--- src/rtl/mem_stage.sv ---
// mem_stage: MEM pipeline stage with a handshaked data-memory port, stall,
// branch/jump redirect and the MEM/WB pipeline register.
`default_nettype none

module mem_stage (
  input  logic        clk,
  input  logic        rst,
  input  logic        RegWrite_in,
  input  logic        MemtoReg_in,
  input  logic        Branch_in,
  input  logic        MemRead_in,
  input  logic        MemWrite_in,
  input  logic        Jump_in,
  input  logic [31:0] jump_addr_in,
  input  logic [31:0] branch_addr_in,
  input  logic [31:0] ALU_result_in,
  input  logic [31:0] reg_read_data_2_in,
  input  logic        ALU_zero_in,
  input  logic [4:0]  EX_MEM_RegisterRd_in,
  output logic        mem_req,
  output logic        mem_we,
  output logic [31:0] mem_addr,
  output logic [31:0] mem_wdata,
  input  logic        mem_ack,
  input  logic [31:0] mem_rdata,
  output logic        PCSrc_out,
  output logic [31:0] PC_target_out,
  output logic        Flush_out,
  output logic        Stall_out,
  output logic        RegWrite_out,
  output logic        MemtoReg_out,
  output logic [31:0] read_data_out,
  output logic [31:0] ALU_result_out,
  output logic [4:0]  MEM_WB_RegisterRd_out
);

  typedef enum logic [0:0] {IDLE = 1'b0, WAIT = 1'b1} state_t;

  state_t      state_q;
  logic        mem_req_q;
  logic        mem_we_q;
  logic [31:0] mem_addr_q;
  logic [31:0] mem_wdata_q;
  // Writeback fields of the in-flight memory instruction, captured at issue.
  logic        rw_q;
  logic        mtr_q;
  logic [4:0]  rd_q;
  logic        wb_rw_q;
  logic        wb_mtr_q;
  logic [31:0] wb_rdata_q;
  logic [31:0] wb_alu_q;
  logic [4:0]  wb_rd_q;
  logic        access;

  assign access = MemRead_in | MemWrite_in;

  always_comb begin
    Stall_out     = 1'b0;
    PCSrc_out     = 1'b0;
    PC_target_out = 32'h0;
    if (state_q == IDLE) begin
      Stall_out = access;
      if (!access) begin
        if (Jump_in) begin
          PCSrc_out     = 1'b1;
          PC_target_out = jump_addr_in;
        end else if (Branch_in && ALU_zero_in) begin
          PCSrc_out     = 1'b1;
          PC_target_out = branch_addr_in;
        end
      end
    end else begin
      Stall_out = ~mem_ack;
    end
  end

  assign Flush_out = PCSrc_out;

  always_ff @(posedge clk or negedge rst) begin
    if (!rst) begin
      state_q     <= IDLE;
      mem_req_q   <= 1'b0;
      mem_we_q    <= 1'b0;
      mem_addr_q  <= 32'h0;
      mem_wdata_q <= 32'h0;
      rw_q        <= 1'b0;
      mtr_q       <= 1'b0;
      rd_q        <= 5'h0;
      wb_rw_q     <= 1'b0;
      wb_mtr_q    <= 1'b0;
      wb_rdata_q  <= 32'h0;
      wb_alu_q    <= 32'h0;
      wb_rd_q     <= 5'h0;
    end else begin
      case (state_q)
        IDLE: begin
          if (access) begin
            state_q     <= WAIT;
            mem_req_q   <= 1'b1;
            mem_addr_q  <= ALU_result_in;
            mem_wdata_q <= reg_read_data_2_in;
            mem_we_q    <= MemWrite_in;
            rw_q        <= RegWrite_in;
            mtr_q       <= MemtoReg_in;
            rd_q        <= EX_MEM_RegisterRd_in;
            wb_rw_q     <= 1'b0;
            wb_mtr_q    <= 1'b0;
          end else begin
            wb_rw_q    <= RegWrite_in;
            wb_mtr_q   <= MemtoReg_in;
            wb_alu_q   <= ALU_result_in;
            wb_rd_q    <= EX_MEM_RegisterRd_in;
            wb_rdata_q <= 32'h0;
          end
        end
        WAIT: begin
          if (mem_ack) begin
            state_q    <= IDLE;
            mem_req_q  <= 1'b0;
            wb_rw_q    <= rw_q;
            wb_mtr_q   <= mtr_q;
            wb_alu_q   <= mem_addr_q;
            wb_rd_q    <= rd_q;
            // A combined read+write issues as a store, so no load data.
            wb_rdata_q <= mem_we_q ? 32'h0 : mem_rdata;
          end else begin
            wb_rw_q  <= 1'b0;
            wb_mtr_q <= 1'b0;
          end
        end
        default: state_q <= IDLE;
      endcase
    end
  end

  assign mem_req               = mem_req_q;
  assign mem_we                = mem_we_q;
  assign mem_addr              = mem_addr_q;
  assign mem_wdata             = mem_wdata_q;
  assign RegWrite_out          = wb_rw_q;
  assign MemtoReg_out          = wb_mtr_q;
  assign read_data_out         = wb_rdata_q;
  assign ALU_result_out        = wb_alu_q;
  assign MEM_WB_RegisterRd_out = wb_rd_q;

endmodule

`default_nettype wire

--- config.mk ---
export PLATFORM = ihp-sg13g2
export DESIGN_NAME = mem_stage
export DESIGN_NICKNAME = d
export VERILOG_FILES = /design/src/rtl/mem_stage.sv
export SDC_FILE = /design/constraint.sdc
export NUM_CORES = 1
export LEC_CHECK = 0
export ABC_CLOCK_PERIOD_IN_PS = 2410
export BUFFER_PORTS_ARGS = -buffer_cell sg13g2_buf_2
export CAP_MARGIN = 20
export CORE_MARGIN = 18
export CORE_UTILIZATION = 51
export DETAILED_ROUTE_END_ITERATION = 10
export PLACE_DENSITY = 0.87
export SYNTH_ARGS = -nofsm -noshare
export SYNTH_HDL_FRONTEND = slang
export SYNTH_SLANG_ARGS = --single-unit
--- constraint.sdc ---
create_clock -name clk -period 2.41 [get_ports clk]
set_input_delay 0.6025 -clock clk [delete_from_list [all_inputs] [get_ports clk]]
set_output_delay 0.6025 -clock clk [all_outputs]
set_load 0.01 [all_outputs]
; Word-level counts from Yosys, hierarchy flattened
; Cells that the tools add are included.
[op_classes]
eq_ne = 3
muxes = 31
n_bitwise = 3
n_reduce_logical = 4
[ops]
columns = operator, count
row1 = $mux W32, 9
row2 = $pmux W32 S2, 2
row3 = $mux W1, 13
row4 = $mux W5, 2
row5 = $pmux W5 S2, 1
row6 = $pmux W1 S2, 4
row7 = $ne A2 B2 Y1 const B, 3
row8 = $reduce_and A2 Y1, 3
row9 = $not A1 Y1, 2
row10 = $logic_and A1 B1 Y1, 1
row11 = $or A1 B1 Y1, 1
[totals]
in_bits = 175
ff_bits = 145

; Longest topological paths before layout
; Gate-level depths: netlist (run 1).
[depth]
ltp_word = 5
depth_mapped = 7
depth_no_buf = 3

; Least setup slack after synthesis (run 1)
; No wires, ideal clock.
[synth_timing]
path_type = in2out
startpoint = input MemRead_in
endpoint = output PCSrc_out
t_required_ps = 1808
stages = 6
arrival_ps = 1149
slack_ps = 659
cell_sequence = nor3_2 o21ai_1 buf_1 buf_2 inv_1 buf_1
[synth_between]
elab_chain_len = 3
[synth_rtl]
columns = item, line
row1 = "start, declared", 11  ; input logic MemRead_in,
row2 = $or A1 B1 Y1, 55  ; assign access = MemRead_in | MemWrite_in;
row3 = $mux W1, 63  ; if (!access) begin
row4 = $mux W1, 61  ; if (state_q == IDLE) begin
row5 = "end, declared", 26  ; output logic PCSrc_out,
; Every way passes these cells.

; Worst setup path in the final report (run 1)
[layout_timing]
startpoint = input ALU_zero_in
endpoint = output PC_target_out[23]
[layout_between]
elab_chain_len = 5
[layout_rtl]
columns = item, line
row1 = "start, declared", 18  ; input logic ALU_zero_in,
row2 = $logic_and A1 B1 Y1, 67  ; end else if (Branch_in && ALU_zero_in) begin
row3 = $mux W32, 67
row4 = $mux W32, 64  ; if (Jump_in) begin
row5 = $mux W32, 63
row6 = $mux W32, 61
row7 = "end, declared", 27  ; output logic [31:0] PC_target_out,
; Every way passes these cells.

==> results of run 1 <==
## critical path: stages
cell and delay [ns]:
buf_2 0.06, and2_1 0.10, o21ai_1 0.23, buf_1 0.22, buf_1 0.16, nor2_1 0.06
buf_2 0.09
## placed cells by master, fill, tap and decap left out
cell type / instances
a21oi_1: 32
nand2_1: 1
nand3_1: 32
o21ai_1: 33
dfrbpq_1: 145
or2_1: 1
a22oi_1: 3
mux2_1: 72
buf_16: 16
buf_8: 33
buf_1: 87
nor2_1: 108
nor3_2: 1
nor3_1: 74
and2_1: 2
nor2_2: 1
or3_1: 1
nand2b_1: 1
nor2b_1: 32
buf_2: 348
inv_1: 51
## metal layers
| layer | share of wire (%) | up-vias |
|---|---|---|
| Metal1 | - | 3101 |
| Metal2 | 56 | 2997 |
| Metal3 | 40 | 226 |
| Metal4 | 4.4 | 2 |
| Metal5 | 0.015 | - |
## sequential cells by signal, indices dropped and copies added (netlist names)
register,flops
mem_req,1
rd_q,5
RegWrite_out,1
read_data_out,32
mem_we,1
mtr_q,1
rw_q,1
ALU_result_out,32
mem_wdata,32
state_q,1
MEM_WB_RegisterRd_out,5
mem_addr,32
MemtoReg_out,1
## power by group through the flow
stage                     Combinational, mW  Clock, mW  Sequential (mW)
after detailed placement               1.19          0             4.10
after global placement                 1.17          0             4.08
after CTS                              1.22       2.87             4.09
after global routing                   1.30       3.00             4.13
final                                  1.20       2.88             4.09
after floorplan                       0.429          0             4.16
## per-stage QoR
step                      utilization [%]  total power [mW]  instances
after floorplan                         -              4.59        625
after global placement               67.9              5.25       1010
after detailed placement             67.9              5.29       1010
after CTS                            75.0              8.18       1074
after global routing                 75.0              8.43       1074
final                                75.0              8.17       1074
## worst paths after layout
check                               endpoint  slack (ns)  cells after the start               from
hold reg to reg            read_data_out[25]        0.29                      2  read_data_out[25]
min in group asynchronous        mem_addr[9]        0.71                      2                rst
hold / removal             read_data_out[25]        0.29                      2  read_data_out[25]
max in group asynchronous  read_data_out[30]        1.35                      3                rst
setup / recovery           PC_target_out[23]        0.30                      7        ALU_zero_in
setup reg to reg           ALU_result_out[3]        1.06                      6            state_q
## cells by family (layout without fill, tap and decap cells)
kind of cell	count (synthesis)	count (layout)	share of synthesized area (%)
and+or+nand+nor	254	254	18.0
DFF	145	145	60.4
buffers and inverters	86	535	5.20
muxes	72	72	11.1
AOI/OAI and AO/OA	68	68	5.29
## layout make-up
type | instances | area share [%]
Inverter | 36 | 1.17
Multi-Input combinational cell | 394 | 24.2
Clock buffer | 49 | 9.00
Sequential cell | 145 | 42.5
Clock inverter | 15 | 0.488
Timing Repair Buffer | 435 | 22.7
==> flow_summary.json, run 1 <==
{
  "status": "finished with violations",
  "failed_checks": "max-fanout violations",
  "num-fill-cells": 914,
  "multiInputGateArea_um2": 4050,
  "end_kind": "output pin",
  "fp.dieW_um": 188,
  "postPlaceCellArea_um2": 15100,
  "cts_buffer_depth": 3,
  "netlist_area_um2": 11800,
  "period_share_pct": 87.6,
  "die_area_um2": 35300,
  "gr-usage-metal2_pct": 33.2,
  "synth_top_area_share_pct": 60.4,
  "wl_metal3_um": 13500,
  "slew_viol_final": 0,
  "yosysMostFrequentCell": "dfrbpq_1",
  "tapCellCount": 0,
  "fin_setup_tns_ns": 0,
  "drv_fanout": 1,
  "ys_seq_elements": 145,
  "setup_slack_ns": 0.299,
  "area_growth_pct": 42.2,
  "dr.pass1.iters": 5,
  "yosys.area.top_type": "dfrbpq_1",
  "fp.dieH_um": 188,
  "cp.arrival_ns": 1.51,
  "combPwrFrac_pct": 14.7,
  "tritoncts": "built",
  "crit_fanout": 8,
  "initial_utilization_pct": 52.8,
  "metal2Wirelength_um": 18800,
  "overflow": 0,
  "antenna_found_initial": 0,
  "post-place-ws_ns": 0.317,
  "path_class": "primary input to output pin",
  "synthFlopType": "dfrbpq_1",
  "cp.required_ns": 1.81,
  "slew_headroom_pct": 87.9,
  "nets": 1236,
  "via_per_inst": 5.89,
  "synth_cells": 625,
  "yosysSeqAreaShare_pct": 60.4,
  "power.leakage_nw": 500,
  "pwr-share-seq_pct": 50.1,
  "grt_util_metal3_pct": 17.5,
  "cts_made_buffers": 49,
  "fmax_mhz": 474,
  "rows": 39,
  "drt_iter0_markers": 373,
  "grt_util_metal4_pct": 0.626,
  "clkLatencyLatePin_ns": 0.36,
  "busiest_layer": "Metal2",
  "powerDensity_nw_per_um2": 489,
  "ctsHoldBuffers": 0,
  "syn_nets": 800,
  "cts.sinks": 145,
  "hold_viol": 0,
  "coreArea_um2": 22300,
  "hpwl_um": 26000,
  "clk_root_buffer_cell": "buf_8",
  "drc": 0,
  "p_clk_share_pct": 35.2,
  "p_int_mw": 6.48,
  "worstHoldPathType": "register to register",
  "yosysWarningCount": 1,
  "sw_frac_of_total_pct": 20.7,
  "rsz0062_at_grt": "no",
  "wire_per_inst_um": 31.4,
  "start_kind": "primary input",
  "cts-resized-gates": 0,
  "final_antenna_net_count": 0,
  "fin_skew_ns": 0.00882,
  "synthTopCellsByCount": "dfrbpq_1 (145), nor2_1 (108), nor3_1 (74)",
  "antenna_cells": 0,
  "grt_max_degree": 17,
  "wl_metal4_um": 1480,
  "num_vias": 6326,
  "syn-mean-instance-area_um2": 18.8,
  "grt_use_total_pct": 12.4,
  "cts_setup_buffers": 0,
  "ios": 347,
  "grt_pass1_vias": 6419,
  "max-cap-violations": 0,
  "path_clk_slew_ns": 0.03,
  "routabilityCongestion": 0.601,
  "io_buffers": 346,
  "synth_cell_types": 20,
  "power.switching_mw": 1.69,
  "irDropWorstVdd_mv": 6.64,
  "setup_viol": 0,
  "routed_wl_um": 33700,
  "worstMarginPinSlew_ns": 0.303,
  "cts_max_level": 5,
  "yosys-top-cells-area": "dfrbpq_1 (60%), mux2_1 (11%), nor2_1 (6.7%)",
  "drive_gt1_share_pct": 37.2,
  "holdWs_ns": 0.285,
  "final_area_um2": 16700,
  "grt_pass1_wl_um": 49500,
  "min_period_ns": 2.11,
  "layout.area.seq_um2": 7100
}
Power figures use the tool's default switching activity.
==> inputs of run 2 (changes only) <==
--- a/config.mk
+++ b/config.mk
@@ -5,7 +5,7 @@
 export SDC_FILE = /design/constraint.sdc
 export NUM_CORES = 1
 export LEC_CHECK = 0
-export ABC_CLOCK_PERIOD_IN_PS = 2410
+export ABC_CLOCK_PERIOD_IN_PS = 2700
 export BUFFER_PORTS_ARGS = -buffer_cell sg13g2_buf_2
 export CAP_MARGIN = 20
 export CORE_MARGIN = 18
==> constraint.sdc (replaced) <==
create_clock -name clk -period 2.7 [get_ports clk]
set_input_delay 0.675 -clock clk [delete_from_list [all_inputs] [get_ports clk]]
set_output_delay 0.675 -clock clk [all_outputs]
set_load 0.01 [all_outputs]
==> flow_summary.json, run 2 (synthesized netlist as in run 1, its figures left out) <==
{
  "power.leakage_nw": 506,
  "r2r_cells": 8,
  "wl_metal3_um": 13300,
  "fp.dieW_um": 188,
  "slew_headroom_pct": 88.2,
  "cts_made_buffers": 49,
  "ios": 347,
  "die_area_um2": 35300,
  "hpwl_um": 25700,
  "routed_wl_um": 32500,
  "io_buffers": 346,
  "setup_viol": 0,
  "rows": 39,
  "wl_metal4_um": 1090,
  "most-common-layout-cells": "buf_2 (349), dfrbpq_1 (145), nor2_1 (108)",
  "tritoncts": "built",
  "min_period_ns": 2.24,
  "cts_setup_buffers": 0,
  "irDropWorstVdd_mv": 5.41,
  "drc": 0,
  "via_per_inst": 5.72,
  "failed_checks": "max-fanout violations",
  "antenna_found_initial": 0,
  "min_delay_path_depth": 2,
  "worstHoldPathType": "register to register",
  "max-cap-violations": 0,
  "coreArea_um2": 22300,
  "power.switching_mw": 1.47,
  "fmax_mhz": 446,
  "layout_commonest_cell": "buf_2",
  "grt_pass1_wl_um": 48000,
  "num_vias": 6130,
  "path_clk_slew_ns": 0.03,
  "nets": 1234,
  "final_util_pct": 75.0,
  "clkLatencyLatePin_ns": 0.36,
  "cts_buffer_depth": 3,
  "r2r-end": "ALU_result_out[0]",
  "routabilityCongestion": 0.599,
  "grt_max_degree": 17,
  "area_growth_pct": 42.1,
  "final_cells": 1072,
  "cts-resized-gates": 0,
  "p_int_mw": 5.78,
  "overflow": 0,
  "path_class": "primary input to output pin",
  "clk_root_buffer_cell": "buf_8",
  "final_antenna_net_count": 0,
  "fp.dieH_um": 188,
  "antenna_cells": 0,
  "min_to": "read_data_out[19]",
  "end_kind": "output pin",
  "status": "finished with violations",
  "reg2reg_slack_ns": 1.12,
  "metal2Wirelength_um": 18100,
  "slew_viol_final": 0,
  "dr.pass1.iters": 4,
  "ctsHoldBuffers": 0,
  "start_kind": "primary input",
  "initial_utilization_pct": 52.8,
  "worstMarginPinSlew_ns": 0.297,
  "hold_viol": 0,
  "hold_path_startpoint": "read_data_out[19]",
  "fin_skew_ns": 0.00650,
  "pwr-share-seq_pct": 50.3,
  "num-fill-cells": 891,
  "period_share_pct": 83.0,
  "dp_cells": 1008,
  "cp.required_ns": 2.03,
  "combPwrFrac_pct": 14.7,
  "drv_fanout": 1,
  "sw_frac_of_total_pct": 20.2,
  "crit_fanout": 7,
  "grt_use_total_pct": 12.0,
  "drt_iter0_markers": 414,
  "cts.sinks": 145,
  "tapCellCount": 0,
  "powerDensity_nw_per_um2": 434,
  "drive_gt1_share_pct": 37.4,
  "wire_per_inst_um": 30.3,
  "p_clk_share_pct": 34.9,
  "r2r-start": "state_q",
  "grt_pass1_vias": 6221,
  "cts_max_level": 5,
  "cp.arrival_ns": 1.57,
  "fin_setup_tns_ns": 0,
  "rsz0062_at_grt": "no",
  "startpoint": "MemRead_in"
}
==> run 2: metal layers <==
layer	up-vias	GRT usage (%)	part of all wire, %
Metal2	2864	32.3	56
Metal5	-	0	0
Metal3	167	17.2	41
Metal4	0	0.163	3.3
Metal1	3099	-	-
==> run 2: final cells by class <==
class	instances	area [um2]	share of cell area (%)
flip-flops and latches	145	7100	42.5
multi-input cells	394	4050	24.2
repair buffers	433	3780	22.6
clock buffers	49	1500	9.00
inverters	36	196	1.17
clock inverters	15	81.6	0.488
==> run 2: worst max-delay path: stages <==
cell and delay (ns):
buf_2 0.07, nor3_2 0.14, o21ai_1 0.14, buf_1 0.17
buf_1 0.17, nor2_1 0.10, buf_2 0.10
==> run 2: stage by stage <==
stage | total power, mW | area, um2 | setup slack, ns | hold slack, ns
after global routing | 7.50 | 16700 | 0.381 | 0.301
final | 7.25 | 16700 | 0.460 | 0.284
after global placement | 4.69 | 15100 | 0.539 | 0.276
after floorplan | 4.10 | 11800 | 0.804 | 0.278
after CTS | 7.27 | 16700 | 0.457 | 0.288
after detailed placement | 4.72 | 15100 | 0.458 | 0.281
==> run 2: worst max path at each step <==
stage                                    to  slack [ns]  depth (start not counted)
after floorplan                   PCSrc_out        0.80                          6
after global placement    PC_target_out[12]        0.54                          7
after detailed placement  PC_target_out[29]        0.46                          7
after CTS                 PC_target_out[29]        0.46                          7
after global routing      PC_target_out[29]        0.38                          7
final                     PC_target_out[29]        0.46                          7
==> run 2: power by group through the flow <==
stage | registers, mW | clock network (mW) | logic (mW)
detailed placement | 3.66 | 0 | 1.06
finish | 3.65 | 2.53 | 1.07
global placement | 3.64 | 0 | 1.04
floorplan | 3.72 | 0 | 0.383
global route | 3.68 | 2.66 | 1.16
CTS | 3.65 | 2.55 | 1.08
